$ cat config.mk
export PLATFORM = asap7
export DESIGN_NAME = apb_master_bridge
export DESIGN_NICKNAME = d
export VERILOG_FILES = /design/src/rtl/i2c_apb_pkg.sv /design/src/rtl/apb_master_bridge.sv
export SDC_FILE = /design/constraint.sdc
export NUM_CORES = 1
export LEC_CHECK = 0
export ABC_AREA = 1
export BUFFER_PORTS_ARGS = -buffer_cell BUFx2_ASAP7_75t_R
export CAP_MARGIN = 25
export CORE_MARGIN = 1.5
export CORE_UTILIZATION = 50
export CORNER = BC
export DETAILED_ROUTE_END_ITERATION = 8
export PLACE_DENSITY = 0.85
export SLEW_MARGIN = 40
export SYNTH_ARGS = -nofsm -noshare
export SYNTH_HDL_FRONTEND = slang
export SYNTH_SLANG_ARGS = --single-unit
$ cat constraint.sdc
# times in ps, capacitances in fF
create_clock -name PCLK -period 200 [get_ports PCLK]
set_input_delay 10 -clock PCLK [delete_from_list [all_inputs] [get_ports PCLK]]
set_output_delay 10 -clock PCLK [all_outputs]
set_load 2 [all_outputs]
$ cat src/rtl/i2c_apb_pkg.sv
// Shared types and constants for the APB initiator that programs the I2C
// controller's register file: bridge FSM states and register-region codes
// carried on PADDR[7:5].
package i2c_apb_pkg;

  typedef enum logic [2:0] {
    ST_IDLE    = 3'd0,
    ST_SETUP   = 3'd1,
    ST_ACCESS  = 3'd2,
    ST_CAPTURE = 3'd3,
    ST_RESP    = 3'd4
  } apb_state_e;

  // Register regions decoded from address bits [7:5]
  localparam logic [2:0] REGION_PRESCALE = 3'b001;
  localparam logic [2:0] REGION_SLV_ADDR = 3'b010;
  localparam logic [2:0] REGION_STATUS   = 3'b011;
  localparam logic [2:0] REGION_TX       = 3'b100;
  localparam logic [2:0] REGION_RX       = 3'b101;
  localparam logic [2:0] REGION_CMD      = 3'b110;

  // Extract the register region from an 8-bit APB address
  function automatic logic [2:0] addr_region(input logic [7:0] addr);
    return addr[7:5];
  endfunction

endpackage

$ cat src/rtl/apb_master_bridge.sv
// Single-outstanding APB initiator. A local req/rsp valid-ready handshake is
// turned into one APB SETUP/ACCESS transfer at a time; read data is captured
// RDATA_DLY cycles after completion because the slave registers PRDATA.
// Optional feature: define APB_MASTER_TIMEOUT_EN to abort an ACCESS phase after
// TIMEOUT_CYC cycles with PREADY low (response then carries rsp_err=1).
module apb_master_bridge
  import i2c_apb_pkg::*;
#(
  parameter int unsigned ADDR_W      = 8,
  parameter int unsigned DATA_W      = 8,
  parameter int unsigned RDATA_DLY   = 1,
  parameter int unsigned TIMEOUT_CYC = 16
) (
  input  logic              PCLK,
  input  logic              PRESETn,
  input  logic              req_valid,
  output logic              req_ready,
  input  logic              req_write,
  input  logic [ADDR_W-1:0] req_addr,
  input  logic [DATA_W-1:0] req_wdata,
  output logic              rsp_valid,
  input  logic              rsp_ready,
  output logic [DATA_W-1:0] rsp_rdata,
  output logic              rsp_err,
  output logic              PSELx,
  output logic              PENABLE,
  output logic              PWRITE,
  output logic [ADDR_W-1:0] PADDR,
  output logic [DATA_W-1:0] PWDATA,
  input  logic [DATA_W-1:0] PRDATA,
  input  logic              PREADY
);

  // Capture counter: counts CAPTURE cycles, PRDATA taken on the last one
  localparam int unsigned     CAP_W    = (RDATA_DLY > 1) ? $clog2(RDATA_DLY) : 1;
  localparam logic [CAP_W-1:0] CAP_LAST = (RDATA_DLY > 1) ? CAP_W'(RDATA_DLY - 1) : {CAP_W{1'b0}};
  localparam logic [CAP_W-1:0] CAP_ONE  = CAP_W'(1);

  apb_state_e        state_q, state_d;
  logic              psel_q, psel_d;
  logic              penable_q, penable_d;
  logic              pwrite_q, pwrite_d;
  logic [ADDR_W-1:0] paddr_q, paddr_d;
  logic [DATA_W-1:0] pwdata_q, pwdata_d;
  logic              rsp_valid_q, rsp_valid_d;
  logic [DATA_W-1:0] rsp_rdata_q, rsp_rdata_d;
  logic [CAP_W-1:0]  cap_cnt_q, cap_cnt_d;

`ifdef APB_MASTER_TIMEOUT_EN
  // Timeout counter holds the number of stalled ACCESS cycles seen so far
  localparam int unsigned     TO_W    = (TIMEOUT_CYC > 1) ? $clog2(TIMEOUT_CYC) : 1;
  localparam logic [TO_W-1:0] TO_LAST = (TIMEOUT_CYC > 1) ? TO_W'(TIMEOUT_CYC - 1) : {TO_W{1'b0}};
  localparam logic [TO_W-1:0] TO_ONE  = TO_W'(1);

  logic [TO_W-1:0] to_cnt_q, to_cnt_d;
  logic            rsp_err_q, rsp_err_d;
`endif

  // Next-state and next-output logic for the transfer FSM
  always_comb begin
    state_d     = state_q;
    psel_d      = psel_q;
    penable_d   = penable_q;
    pwrite_d    = pwrite_q;
    paddr_d     = paddr_q;
    pwdata_d    = pwdata_q;
    rsp_valid_d = rsp_valid_q;
    rsp_rdata_d = rsp_rdata_q;
    cap_cnt_d   = cap_cnt_q;
`ifdef APB_MASTER_TIMEOUT_EN
    to_cnt_d    = to_cnt_q;
    rsp_err_d   = rsp_err_q;
`endif

    case (state_q)
      ST_IDLE: begin
        if (req_valid) begin
          // Request fields are captured only here; later req_* changes are ignored
          state_d   = ST_SETUP;
          psel_d    = 1'b1;
          penable_d = 1'b0;
          pwrite_d  = req_write;
          paddr_d   = req_addr;
          if (req_write) begin
            pwdata_d = req_wdata;
          end else begin
            pwdata_d = pwdata_q;
          end
        end else begin
          state_d = ST_IDLE;
        end
      end

      ST_SETUP: begin
        state_d   = ST_ACCESS;
        penable_d = 1'b1;
`ifdef APB_MASTER_TIMEOUT_EN
        to_cnt_d  = {TO_W{1'b0}};
`endif
      end

      ST_ACCESS: begin
        if (PREADY) begin
          // Completion wins over a timeout reached on the same edge
          psel_d    = 1'b0;
          penable_d = 1'b0;
`ifdef APB_MASTER_TIMEOUT_EN
          rsp_err_d = 1'b0;
`endif
          if (pwrite_q) begin
            state_d     = ST_RESP;
            rsp_valid_d = 1'b1;
            rsp_rdata_d = {DATA_W{1'b0}};
          end else if (RDATA_DLY == 0) begin
            state_d     = ST_RESP;
            rsp_valid_d = 1'b1;
            rsp_rdata_d = PRDATA;
          end else begin
            state_d   = ST_CAPTURE;
            cap_cnt_d = {CAP_W{1'b0}};
          end
        end else begin
`ifdef APB_MASTER_TIMEOUT_EN
          if (to_cnt_q == TO_LAST) begin
            state_d     = ST_RESP;
            psel_d      = 1'b0;
            penable_d   = 1'b0;
            rsp_valid_d = 1'b1;
            rsp_rdata_d = {DATA_W{1'b0}};
            rsp_err_d   = 1'b1;
          end else begin
            state_d  = ST_ACCESS;
            to_cnt_d = to_cnt_q + TO_ONE;
          end
`else
          state_d = ST_ACCESS;
`endif
        end
      end

      ST_CAPTURE: begin
        if (cap_cnt_q == CAP_LAST) begin
          state_d     = ST_RESP;
          rsp_valid_d = 1'b1;
          rsp_rdata_d = PRDATA;
        end else begin
          state_d   = ST_CAPTURE;
          cap_cnt_d = cap_cnt_q + CAP_ONE;
        end
      end

      ST_RESP: begin
        if (rsp_ready) begin
          state_d     = ST_IDLE;
          rsp_valid_d = 1'b0;
        end else begin
          state_d = ST_RESP;
        end
      end

      default: begin
        state_d     = ST_IDLE;
        psel_d      = 1'b0;
        penable_d   = 1'b0;
        rsp_valid_d = 1'b0;
      end
    endcase
  end

  // State and registered-output update with synchronous active-low reset
  always_ff @(posedge PCLK) begin
    if (!PRESETn) begin
      state_q     <= ST_IDLE;
      psel_q      <= 1'b0;
      penable_q   <= 1'b0;
      pwrite_q    <= 1'b0;
      paddr_q     <= {ADDR_W{1'b0}};
      pwdata_q    <= {DATA_W{1'b0}};
      rsp_valid_q <= 1'b0;
      rsp_rdata_q <= {DATA_W{1'b0}};
      cap_cnt_q   <= {CAP_W{1'b0}};
`ifdef APB_MASTER_TIMEOUT_EN
      to_cnt_q    <= {TO_W{1'b0}};
      rsp_err_q   <= 1'b0;
`endif
    end else begin
      state_q     <= state_d;
      psel_q      <= psel_d;
      penable_q   <= penable_d;
      pwrite_q    <= pwrite_d;
      paddr_q     <= paddr_d;
      pwdata_q    <= pwdata_d;
      rsp_valid_q <= rsp_valid_d;
      rsp_rdata_q <= rsp_rdata_d;
      cap_cnt_q   <= cap_cnt_d;
`ifdef APB_MASTER_TIMEOUT_EN
      to_cnt_q    <= to_cnt_d;
      rsp_err_q   <= rsp_err_d;
`endif
    end
  end

  assign req_ready = (state_q == ST_IDLE);
  assign PSELx     = psel_q;
  assign PENABLE   = penable_q;
  assign PWRITE    = pwrite_q;
  assign PADDR     = paddr_q;
  assign PWDATA    = pwdata_q;
  assign rsp_valid = rsp_valid_q;
  assign rsp_rdata = rsp_rdata_q;
`ifdef APB_MASTER_TIMEOUT_EN
  assign rsp_err   = rsp_err_q;
`else
  assign rsp_err   = 1'b0;
`endif

endmodule
# [Word-level counts from Yosys, hierarchy flattened]
# Index checks and enable logic that the tools add are counted.
[word_totals] reg_bits=32 latch_bits=0 ramBits=0 rom_bits=0 in_bits=30 wordCells=59 memories=0
[classes] n_addsub=1 multipliers=0 div_mod_pow=0 magnitude_cmp=0 n_eq_ne=10 shifts=0 n_mux=24 bitwise=3 n_reduce_logical=12
[op_table] operator="8-bit 2-to-1 mux" count=3
[op_table] operator="8-bit case mux with 2 select lines" count=1
[op_table] operator="3-bit case mux with 5 select lines" count=1
[op_table] operator="3-bit 2-to-1 mux" count=4
[op_table] operator="2-bit != test, second input constant" count=6
[op_table] operator="3-bit AND reduction" count=4
[op_table] operator="1-bit 2-to-1 mux" count=11
[op_table] operator="1-bit case mux with 4 select lines" count=2
[op_table] operator="3-bit by 2-bit equality test with 1-bit output, second input constant" count=2
[op_table] operator="5-bit AND reduction" count=1
[op_table] operator="4-bit AND reduction" count=1
[op_table] operator="2-bit OR reduction" count=2
[op_table] operator="3-bit by 1-bit equality test with 1-bit output, second input constant" count=1
[op_table] operator="3-bit equality test, second input constant" count=1
[op_table] operator="3-bit zero test" count=1
[op_table] operator="1-bit inverter" count=3
[op_table] operator="1-bit case mux with 3 select lines" count=1
[op_table] operator="3-bit OR reduction" count=1
[op_table] operator="1-bit case mux with 2 select lines" count=1
[op_table] operator="2-bit AND reduction" count=1
[op_table] operator="2-bit nonzero test" count=1
[op_table] operator="1-bit adder, second input constant" count=1

# [Longest topological paths before layout]
# Gate-level depths: netlist (run 1).
[logic_depth] depth_word=4 mapped_depth=8 mapped_depth_nobuf=8

# [Worst setup path before layout (run 1)]
# Ideal clock, no wire load.
[synth_path] path_type="reg-to-reg" from="register state_q[1]" to="register pwdata_q[3], in the netlist PWDATA[3]" arrival_time_ps=153.2 required_ps=184.7 setup_slack_ps=31.6 path_stages_with_launch=8 path_buffers=1 synth_period_minus_slack_ps=168.4 cell_sequence="DFFHQNx1 -> NAND2x2 -> INVx4 -> AND3x4 -> INVx6 -> BUFx12f -> OAI21x1 -> AOI21x1"
[synth_via] elab_chain_cells=2
[synth_lines] element="from (decl)" line="apb_master_bridge.sv:39" rtl="apb_state_e state_q, state_d;"
[synth_lines] element="from (signal assigned)" line="apb_master_bridge.sv:187" rtl="state_q <= state_d;"
[synth_lines] element="3-bit zero test" line="apb_master_bridge.sv:75" rtl="case (state_q)"
[synth_lines] element="3-bit AND reduction (no line)"
[synth_lines] element="to (signal assigned)" line="apb_master_bridge.sv:178" rtl="pwdata_q <= {DATA_W{1'b0}};"
[synth_lines] element="to (signal assigned)" line="apb_master_bridge.sv:192" rtl="pwdata_q <= pwdata_d;"
[synth_lines] element="to (decl)" line="apb_master_bridge.sv:44" rtl="logic [DATA_W-1:0] pwdata_q, pwdata_d;"
# No other way between the ends.
# A chain may end at the register's enable or synchronous reset.

# [Worst setup path in the final report (run 1)]
[layout_path] from="register state_q[2]" to="register rsp_rdata_q[2], in the netlist rsp_rdata[2]"
[layout_via] elab_chain_cells=3
[layout_lines] element="3-bit by 2-bit equality test with 1-bit output" line="apb_master_bridge.sv:75"
[layout_lines] element="2-bit != test (no line) / 2-bit nonzero test (equally long branches)"
[layout_lines] element="4-bit AND reduction (no line)"
[layout_lines] element="to (signal assigned)" line="apb_master_bridge.sv:180" rtl="rsp_rdata_q <= {DATA_W{1'b0}};"
[layout_lines] element="to (signal assigned)" line="apb_master_bridge.sv:194" rtl="rsp_rdata_q <= rsp_rdata_d;"
[layout_lines] element="to (decl)" line="apb_master_bridge.sv:46" rtl="logic [DATA_W-1:0] rsp_rdata_q, rsp_rdata_d;"
# Several ways; a longest one is shown, not always the timed one.

==> impl_metrics.csv, run 1 <==
group,metric,value,unit
run_status,status,"complete, no violations",
setup_path,worstPathMaxFanout,10,
clocking,h-tree-depth,2,
synthesis,ys_ff_latch,31,
global_route,grt_max_degree,20,
setup_path,reg2reg_depth,8,
global_route,grt.total_usage,0.0614,
synthesis,yosys.area.top_type_share,0.419,
floorplan,start_util,0.531,
setup_path,endpoint,"rsp_rdata[2]$_SDFFE_PN0P_",
clocking,cts_resized,0,
sta,setup_viol,0,
setup_path,rrSetupSlack,24,ps
floorplan,core_area,40.6,sq um
power_and_ir_drop,power.total,0.617,mW
sta,hold_viol_final,0,
setup_path,crit_start,"state_q[2]$_SDFF_PN0_",
place,place_hpwl,328,microns
power_and_ir_drop,p_per_area,20700,nW/um^2
final_layout,layout_commonest_cell,"BUFx2",
final_layout,fin_nets,293,
setup_path,critical_path_cell_count,8,
setup_path,r2r-end,"rsp_rdata[2]$_SDFFE_PN0P_",
clocking,cts_sinks,31,
clocking,cts_tree,"done",
detailed_routing,drt_first_pass_iters,2,
clocking,cts_hold_buffers,40,
clocking,cts_setup_buffers,0,
detailed_routing,initialDrtViolationCount,25,
synthesis,synthCells,163,
setup_path,cp-start-kind,"register",
min_path,min-delay-path-class,"input pin to register",
setup_path,slowest_delay,54,ps
setup_path,end_kind,"register",
clocking,clkLatencyLatePin,37,ps
final_layout,final_cell_mix,"BUFx2 (105), INVx1 (33), DFFHQNx1 (31)",
final_layout,syn2layout_area_growth,38.3,%
sta,rsz0062_at_grt,"no",
sta,slew_viol_final,0,
sta,fin_crit,176,ps
sta,fin_skew,3.35,ps
clocking,root_buffer,"BUFx2",
place,io_buffers,58,
global_route,grt-ovfl-total,0,
synthesis,ys.warnings.count,1,
synthesis,syn_area_per_cell,0.132,sq um
sta,finalCritPeriodShare,0.879,
sta,slew-limit-headroom,0.798,
setup_path,cp_num_buf_inv,2,
floorplan,fp.dieH,9.57,microns
setup_path,path_delay_family,"simple AND/OR/NAND/NOR gates",
global_route,grt_pass1_vias,1599,
sta,holdWs,1.35,ps
detailed_routing,wl_per_cell,1.42,microns
detailed_routing,routed_wirelength,441,microns
final_layout,drive_gt1_frac,0.489,
setup_path,r2r_start,"state_q[2]$_SDFF_PN0_",
setup_path,cp_cell_sequence,"INVx4, NOR2x2, NAND2x1, NOR2x2, INVx3, NAND2x2, NAND2x1, AOI21x1",
clocking,clkTransAtPathRegs,22,ps
clocking,cts_buffers,5,
detailed_routing,viasPerCell,5.38,
final_layout,diodes,0,
setup_path,critPathRequiredTime,225,ps
power_and_ir_drop,switchingPower,0.191,mW
power_and_ir_drop,vdd_drop_max,5840,uV
place,gp_congestion,0.515,
synthesis,netlist_area,21.6,sq um
clocking,cts_buffer_depth,2,
power_and_ir_drop,static-leakage-power,17.2,nW
power_and_ir_drop,intPower,0.426,mW
setup_path,cpMaxStageDelayCell,"DFFHQNx1",
power_and_ir_drop,p_comb_frac,0.286,
floorplan,fp-row-count,23,
global_route,grt_pass1_wl,698,microns
power_and_ir_drop,clkPwrFrac,0.254,
floorplan,die-area,91.5,sq um
synthesis,synth-seq-area-share,0.419,
power_and_ir_drop,p_sw_frac,0.310,
synthesis,synth_nets,193,
synthesis,synth_top_cell_by_area,"DFFHQNx1",
detailed_routing,drc,0,
floorplan,die_w,9.57,microns
sta,fmax,5.69,GHz
sta,tightest_slew,64.5,ps
synthesis,synth.distinct_cells,27,
detailed_routing,ant_nets,0,
synthesis,synth_area_leaders,"DFFHQNx1 (42%), AOI21x1 (12%), NAND2x1 (11%)",
detailed_routing,vias,1668,
final_layout,final_util,0.735,
setup_path,worstSetupPathType,"register to register",
sta,tns,0,ps
job,drv_cap,0,
floorplan,ioPinCount,60,
setup_path,cp_data_arrival_time,201,ps
power_and_ir_drop,p_seq_frac,0.460,
-- worst register-to-register path: stages, from the launching register on --
cell and delay [ps]:
DFFHQNx1 54, INVx4 15, NOR2x2 16, NAND2x1 13, NOR2x2 12, INVx3 8, NAND2x2 22, NAND2x1 14
AOI21x1 10
-- cell usage after synthesis (all sizes together) --
cell    count
NAND3       1
TIELO       1
NOR3        1
AO22        1
OR3         1
NAND2      30
AND3        2
OAI21      10
AO21        2
AOI21      22
AND2        2
BUF         7
NOR2        6
OR5         1
INV        37
DFFHQN     31
OA211       8
-- metal layers --
metal  wire [microns]  share of wire  GRT usage
M6                  0              0          0
M5                 33          0.075     0.0322
M3                198           0.45      0.115
M4                 50           0.11     0.0406
M7                  0              0          0
M2                157           0.36      0.115
-- sequential cells by signal, indices dropped and copies added, names as in the netlist --
name	cells
PADDR	8
PENABLE	1
PSELx	1
PWDATA	8
PWRITE	1
rsp_rdata	8
rsp_valid	1
state_q	3
-- metrics by stage --
step	std cells	setup WS [ps]	instance area, sq um
after floorplan	163	31.6	21.6
after global placement	262	25.7	26.2
after detailed placement	262	24.1	26.2
after CTS	310	25.3	29.8
after global routing	310	18.0	29.8
final	310	24.2	29.8
-- logic make-up (layout without fill, tap and decap cells) --
family	Yosys count	count (layout)	synth area share
buffers and inverters	44	145	0.137
other	1	1	0.00203
AND/OR/NAND/NOR	44	44	0.212
AO/OA/AOI/OAI	43	43	0.231
flip-flops	31	31	0.419
-- area by class of cell --
type,count,area [sq um]
Timing Repair Buffer,100,7.32
Sequential cell,31,9.04
Multi-Input combinational cell,87,9.54
Inverter,37,1.81
Tap cell,46,1.34
Fill cell,215,10.7
Clock buffer,8,0.744
Tie cell,1,0.0437
-- how the worst min path moves through the flow --
stage | startpoint | end | slack [ps] | cells past startpoint
floorplan | req_wdata[0] | PWDATA[0]$_SDFFE_PN0P_ | 12 | 2
global placement | req_wdata[3] | PWDATA[3]$_SDFFE_PN0P_ | 26 | 3
detailed placement | req_wdata[6] | PWDATA[6]$_SDFFE_PN0P_ | 27 | 3
CTS | PRDATA[5] | rsp_rdata[5]$_SDFFE_PN0P_ | 0.2 | 4
global route | PRDATA[5] | rsp_rdata[5]$_SDFFE_PN0P_ | 0.3 | 4
finish | PRDATA[5] | rsp_rdata[5]$_SDFFE_PN0P_ | 1 | 4
-- power by group through the flow --
stage | Clock (mW) | Combinational (mW) | Sequential, mW
final | 0.157 | 0.176 | 0.284
after global placement | 0 | 0.159 | 0.293
after global routing | 0.164 | 0.185 | 0.285
after CTS | 0.159 | 0.177 | 0.284
after detailed placement | 0 | 0.160 | 0.293
after floorplan | 0 | 0.126 | 0.291
Note: power is estimated with default switching activity, not from simulation.
==> inputs of run 2 (changes only) <==
--- a/config.mk
+++ b/config.mk
@@ -9,10 +9,11 @@
 export BUFFER_PORTS_ARGS = -buffer_cell BUFx2_ASAP7_75t_R
 export CAP_MARGIN = 25
 export CORE_MARGIN = 1.5
-export CORE_UTILIZATION = 50
+export CORE_UTILIZATION = 52
 export CORNER = BC
+export CTS_BUF_LIST = BUFx4_ASAP7_75t_R BUFx8_ASAP7_75t_R
 export DETAILED_ROUTE_END_ITERATION = 8
-export PLACE_DENSITY = 0.85
+export PLACE_DENSITY = 0.88
 export SLEW_MARGIN = 40
 export SYNTH_ARGS = -nofsm -noshare
 export SYNTH_HDL_FRONTEND = slang
==> run 2 against run 1 <==
  * Critical path depth stayed put
  * Non-clock buffer count is 2 higher
  * Clock skew is 1.3 ps lower
  * Combinational power hardly changed
  * Power is 1.4% higher
  * Setup slack better by 0.91 ps
==> impl_metrics.csv, run 2 (same netlist as run 1, synthesis figures left out) <==
group,metric,value,unit
detailed_routing,initialDrtViolationCount,14,
final_layout,fillers,198,
global_route,grt_pass1_vias,1818,
power_and_ir_drop,p_comb_frac,0.284,
detailed_routing,viasPerCell,5.41,
detailed_routing,dr_wl_m3,222,microns
sta,tns,0,ps
floorplan,ioPinCount,60,
min_path,min-delay-path-class,"input pin to register",
final_layout,drive_gt1_frac,0.492,
setup_path,reg2reg_depth,8,
setup_path,r2r-end,"rsp_rdata[7]$_SDFFE_PN0P_",
final_layout,fin_nets,295,
detailed_routing,wl_per_cell,1.47,microns
setup_path,r2r_start,"state_q[2]$_SDFF_PN0_",
setup_path,worstPathMaxFanout,10,
min_path,min_from,"PRESETn",
power_and_ir_drop,switchingPower,0.193,mW
power_and_ir_drop,static-leakage-power,17.3,nW
power_and_ir_drop,p_sw_frac,0.308,
sta,hold_viol_final,0,
sta,tightest_slew,64.2,ps
clocking,cts_resized,0,
floorplan,die_w,9.44,microns
clocking,cts_tree,"done",
clocking,h-tree-depth,2,
clocking,clkLatencyLatePin,40,ps
power_and_ir_drop,p_per_area,20900,nW/um^2
global_route,grt_max_degree,20,
sta,rsz0062_at_grt,"no",
detailed_routing,routed_wirelength,460,microns
floorplan,fp-row-count,23,
clocking,cts_buffers,5,
final_layout,diodes,0,
sta,fin_skew,2.04,ps
floorplan,die-area,89.1,sq um
sta,fmax,5.72,GHz
power_and_ir_drop,vdd_drop_max,6830,uV
setup_path,cp_data_arrival_time,205,ps
sta,slew_viol_final,0,
sta,finalCritPeriodShare,0.875,
min_path,holdPathEnd,"PWDATA[6]$_SDFFE_PN0P_",
place,place_hpwl,324,microns
job,drv_cap,0,
final_layout,fin_cells,312,
clocking,root_buffer,"BUFx4",
power_and_ir_drop,p_seq_frac,0.455,
detailed_routing,ant_nets,0,
final_layout,final_cell_mix,"BUFx2 (100), INVx1 (33), DFFHQNx1 (31)",
detailed_routing,m2Wirelength,150,microns
place,dpl.cell_count,262,
detailed_routing,drt_first_pass_iters,4,
final_layout,syn2layout_area_growth,39.1,%
power_and_ir_drop,intPower,0.433,mW
detailed_routing,dr_wl_m4,52,microns
sta,setup_viol,0,
clocking,cts_buffer_depth,2,
setup_path,end_kind,"register",
power_and_ir_drop,clkPwrFrac,0.261,
detailed_routing,vias,1687,
clocking,cts_sinks,31,
sta,slew-limit-headroom,0.800,
setup_path,worstSetupPathType,"register to register",
min_path,hold_depth,3,
run_status,status,"complete, no violations",
clocking,cts_setup_buffers,0,
place,io_buffers,58,
global_route,grt.total_usage,0.0673,
setup_path,critPathRequiredTime,230,ps
place,gp_congestion,0.509,
sta,holdWs,0.0988,ps
global_route,grt-ovfl-total,0,
final_layout,ff_latch_area,9.04,sq um
detailed_routing,drc,0,
sta,fin_crit,175,ps
final_layout,layout_commonest_cell,"BUFx2",
final_layout,multi_input_area,9.54,sq um
setup_path,rrSetupSlack,25,ps
clocking,clkTransAtPathRegs,16,ps
floorplan,fp.dieH,9.44,microns
global_route,grt_pass1_wl,764,microns
floorplan,core_area,39.9,sq um
setup_path,cp-start-kind,"register",
floorplan,start_util,0.540,
run 2: changes by cell type in the layout (fill, tap and decap cells not counted), sizes merged:
cell	change
INV	+1
BUF	+1
run 2: routing by layer:
layer	GRT usage	share of wire
M7	0	0
M6	0	0
M5	0.0310	0.074
M4	0.0395	0.11
M3	0.141	0.48
M2	0.117	0.33
run 2: cell type report:
type	count	area share
clock buffers	7	0.0238
clock inverters	1	0.00194
inverters	37	0.0603
multi-input cells	87	0.318
flip-flops and latches	31	0.301
well taps	46	0.0447
tie cells	1	0.00146
repair buffers	102	0.249
run 2: worst max path at each step:
| stage | start | depth (start not counted) | slack (ps) | endpoint |
|---|---|---|---|---|
| after floorplan | state_q[1]$_SDFF_PN0_ | 7 | 32 | PWDATA[3]$_SDFFE_PN0P_ |
| after global placement | state_q[1]$_SDFF_PN0_ | 5 | 25 | PWRITE$_SDFFE_PN0P_ |
| after detailed placement | state_q[1]$_SDFF_PN0_ | 7 | 23 | rsp_rdata[4]$_SDFFE_PN0P_ |
| after CTS | state_q[2]$_SDFF_PN0_ | 8 | 26 | rsp_rdata[4]$_SDFFE_PN0P_ |
| after global routing | state_q[2]$_SDFF_PN0_ | 8 | 18 | rsp_rdata[2]$_SDFFE_PN0P_ |
| final | state_q[2]$_SDFF_PN0_ | 8 | 25 | rsp_rdata[7]$_SDFFE_PN0P_ |
run 2: what timing repair did:
item                       in CTS  in global routing
hold endpoints to repair       25                  1
hold buffers                   41                  1
setup endpoints to repair       0                  0
run 2: stage by stage:
step	power, mW	util	cell area [sq um]	worst slack [ps]
6_report	0.626	0.752	30.0	25.1
3_5_place_dp	0.453	0.656	26.2	23.3
2_1_floorplan	0.417	-	21.6	31.6
5_1_grt	0.645	0.752	30.0	18.3
4_1_cts	0.628	0.750	29.9	25.8
3_3_place_gp	0.451	0.656	26.2	25.5
run 2: critical path, cell delays in order (launching register included):
cell      delay, ps
DFFHQNx1         53
INVx4            15
NOR2x2           15
NAND2x1          13
NOR2x2           12
INVx3             8
NAND2x2          22
NAND2x1          12
AOI21x1          10
run 2: power groups by stage:
| stage | Sequential [mW] | Combinational, mW | Clock (mW) |
|---|---|---|---|
| finish | 0.285 | 0.178 | 0.163 |
| floorplan | 0.291 | 0.126 | 0 |
| CTS | 0.285 | 0.178 | 0.166 |
| detailed placement | 0.293 | 0.160 | 0 |
| global route | 0.286 | 0.187 | 0.171 |
| global placement | 0.293 | 0.159 | 0 |
==> inputs of run 3 (changes only) <==
--- a/config.mk
+++ b/config.mk
@@ -14,6 +14,7 @@
 export CTS_BUF_LIST = BUFx4_ASAP7_75t_R BUFx8_ASAP7_75t_R
 export DETAILED_ROUTE_END_ITERATION = 8
 export PLACE_DENSITY = 0.88
+export RECOVER_POWER = 100
 export SLEW_MARGIN = 40
 export SYNTH_ARGS = -nofsm -noshare
 export SYNTH_HDL_FRONTEND = slang
==> constraint.sdc (replaced) <==
# times in ps, capacitances in fF
create_clock -name PCLK -period 200 [get_ports PCLK]
set_input_delay 40 -clock PCLK [delete_from_list [all_inputs] [get_ports PCLK]]
set_output_delay 40 -clock PCLK [all_outputs]
set_load 2 [all_outputs]
==> run 3 against run 2 <==
  * Combinational power is 13% lower
  * Sequential share of layout area is 3.6 points higher
  * Clock-buffer cell count rose by 1
  * First-iteration DRC count down 50%
  * Register-to-register slack worse by 9 ps
  * Via count fell by 14%
  * Setup slack worse by 9.3 ps
  * Clock skew down 0.40 ps
  * Die area did not move
  * Non-clock buffer count shrank 42
  * Largest power group unchanged
==> impl_metrics.csv, run 3 (same netlist as run 1, synthesis figures left out) <==
group,metric,value,unit
final_layout,layout_commonest_cell,"BUFx2",
setup_path,critPathRequiredTime,230,ps
setup_path,r2r-end,"rsp_rdata[3]$_SDFFE_PN0P_",
setup_path,end_kind,"register",
setup_path,cp_data_arrival_time,214,ps
clocking,cts_sinks,31,
min_path,holdPathEnd,"PWDATA[6]$_SDFFE_PN0P_",
final_layout,drive_gt1_frac,0.388,
setup_path,reg2reg_depth,8,
sta,setup_viol,0,
setup_path,cpMaxStageDelayCell,"DFFHQNx1",
clocking,cts_buffers,5,
final_layout,fin_nets,253,
detailed_routing,dr.max_layer_used,"M5",
detailed_routing,m2Wirelength,140,microns
sta,rsz0062_at_grt,"no",
sta,fin_ws,15.8,ps
floorplan,start_util,0.540,
sta,finalCritPeriodShare,0.921,
floorplan,core_area,39.9,sq um
run_status,status,"complete, no violations",
clocking,cts_resized,0,
sta,slew_viol_final,0,
detailed_routing,dr_wl_m4,45,microns
detailed_routing,drt_first_pass_iters,3,
final_layout,final_cell_mix,"BUFx2 (58), INVx1 (34), DFFHQNx1 (30)",
clocking,cts_tree,"done",
setup_path,cp-start-kind,"register",
setup_path,worstSetupPathType,"register to register",
sta,slew-limit-headroom,0.745,
sta,hold_viol_final,0,
detailed_routing,initialDrtViolationCount,7,
place,pre_cts_slack,22.0,ps
job,drv_cap,0,
global_route,grt-ovfl-total,0,
power_and_ir_drop,power.total,0.632,mW
global_route,grt_max_degree,20,
power_and_ir_drop,p_per_area,23500,nW/um^2
place,io_buffers,58,
min_path,hold_depth,3,
final_layout,fin_cells,270,
sta,fin_crit,184,ps
place,gp_congestion,0.505,
setup_path,r2r_start,"state_q[2]$_SDFF_PN0_",
sta,fmax,5.43,GHz
sta,tns,0,ps
detailed_routing,drc,0,
global_route,grt.total_usage,0.0590,
global_route,grt_pass1_wl,665,microns
detailed_routing,ant_nets,0,
global_route,grt_pass1_vias,1470,
sta,tightest_slew,81.6,ps
final_layout,syn2layout_area_growth,24.5,%
detailed_routing,wl_per_cell,1.48,microns
clocking,clkLatencyLatePin,39,ps
floorplan,fp-row-count,23,
detailed_routing,vias,1458,
power_and_ir_drop,vdd_drop_max,6480,uV
setup_path,rrSetupSlack,16,ps
clocking,cts_hold_buffers,0,
floorplan,die-area,89.1,sq um
setup_path,cp_common_cell,"NAND2x1",
setup_path,cp_cell_sequence,"INVx4, NOR2x2, NAND2x1, NOR2x2, INVx3, NAND2x1, NAND2x1, AOI21x1",
min_path,min_from,"req_wdata[6]",
clocking,root_buffer,"BUFx4",
clocking,clkTransAtPathRegs,14,ps
place,dpl.cell_count,262,
detailed_routing,viasPerCell,5.40,
sta,fin_skew,1.64,ps
final_layout,diodes,0,
setup_path,path_delay_family,"simple AND/OR/NAND/NOR gates",
clocking,h-tree-depth,2,
detailed_routing,routed_wirelength,399,microns
place,place_hpwl,324,microns
detailed_routing,dr_wl_m3,177,microns
floorplan,fp.dieH,9.44,microns
setup_path,slowest_delay,53,ps
min_path,min-delay-path-class,"input pin to register",
power_and_ir_drop,static-leakage-power,15.4,nW
clocking,cts_buffer_depth,2,
clocking,cts_setup_buffers,0,
floorplan,die_w,9.44,microns
setup_path,cp_num_buf_inv,2,
setup_path,worstPathMaxFanout,10,
floorplan,ioPinCount,60,
-- run 3: area by class of cell --
type	instances	area, sq um
clock buffers	8	0.962
tie cells	1	0.0437
multi-input cells	87	9.35
flip-flops and latches	31	9.05
well taps	46	1.34
fillers	225	13.0
repair buffers	60	4.40
inverters	37	1.71
-- run 3: routing by layer --
metal / global-route usage / up-vias
M1: - / 622
M2: 0.111 / 707
M3: 0.108 / 91
M4: 0.0413 / 38
M5: 0.0324 / 0
M6: 0 / 0
M7: 0 / -
-- run 3: worst max path at each step --
stage | startpoint | endpoint | slack [ps] | cells after the start
after detailed placement | state_q[1]$_SDFF_PN0_ | PWRITE$_SDFFE_PN0P_ | 22 | 5
after CTS | state_q[1]$_SDFF_PN0_ | req_ready | 0.9 | 3
after global placement | state_q[1]$_SDFF_PN0_ | PWRITE$_SDFFE_PN0P_ | 26 | 5
after global routing | state_q[2]$_SDFF_PN0_ | rsp_rdata[3]$_SDFFE_PN0P_ | 4 | 8
final | state_q[2]$_SDFF_PN0_ | rsp_rdata[3]$_SDFFE_PN0P_ | 16 | 8
after floorplan | state_q[1]$_SDFF_PN0_ | PWDATA[3]$_SDFFE_PN0P_ | 32 | 7
-- run 3: power by group --
part | internal [mW] | switching [mW] | leakage (nW)
registers | 0.268 | 0.0175 | 5.09
clock network | 0.116 | 0.0767 | 0.761
logic | 0.0656 | 0.0885 | 9.59
-- run 3: metrics by stage --
| step | hold slack, ps | area [sq um] | util |
|---|---|---|---|
| finish | 13.3 | 26.9 | 0.673 |
| global route | 11.6 | 26.9 | 0.673 |
| CTS | 12.8 | 27.1 | 0.680 |
| detailed placement | 36.2 | 26.2 | 0.656 |
| global placement | 36.0 | 26.2 | 0.656 |
| floorplan | 35.1 | 21.6 | - |
-- run 3: worst register-to-register path, stage delays in order (launching register included) --
cell      delay, ps
DFFHQNx1         53
INVx4            14
NOR2x2           14
NAND2x1          12
NOR2x2           12
INVx3             7
NAND2x1          36
NAND2x1          16
AOI21x1          11
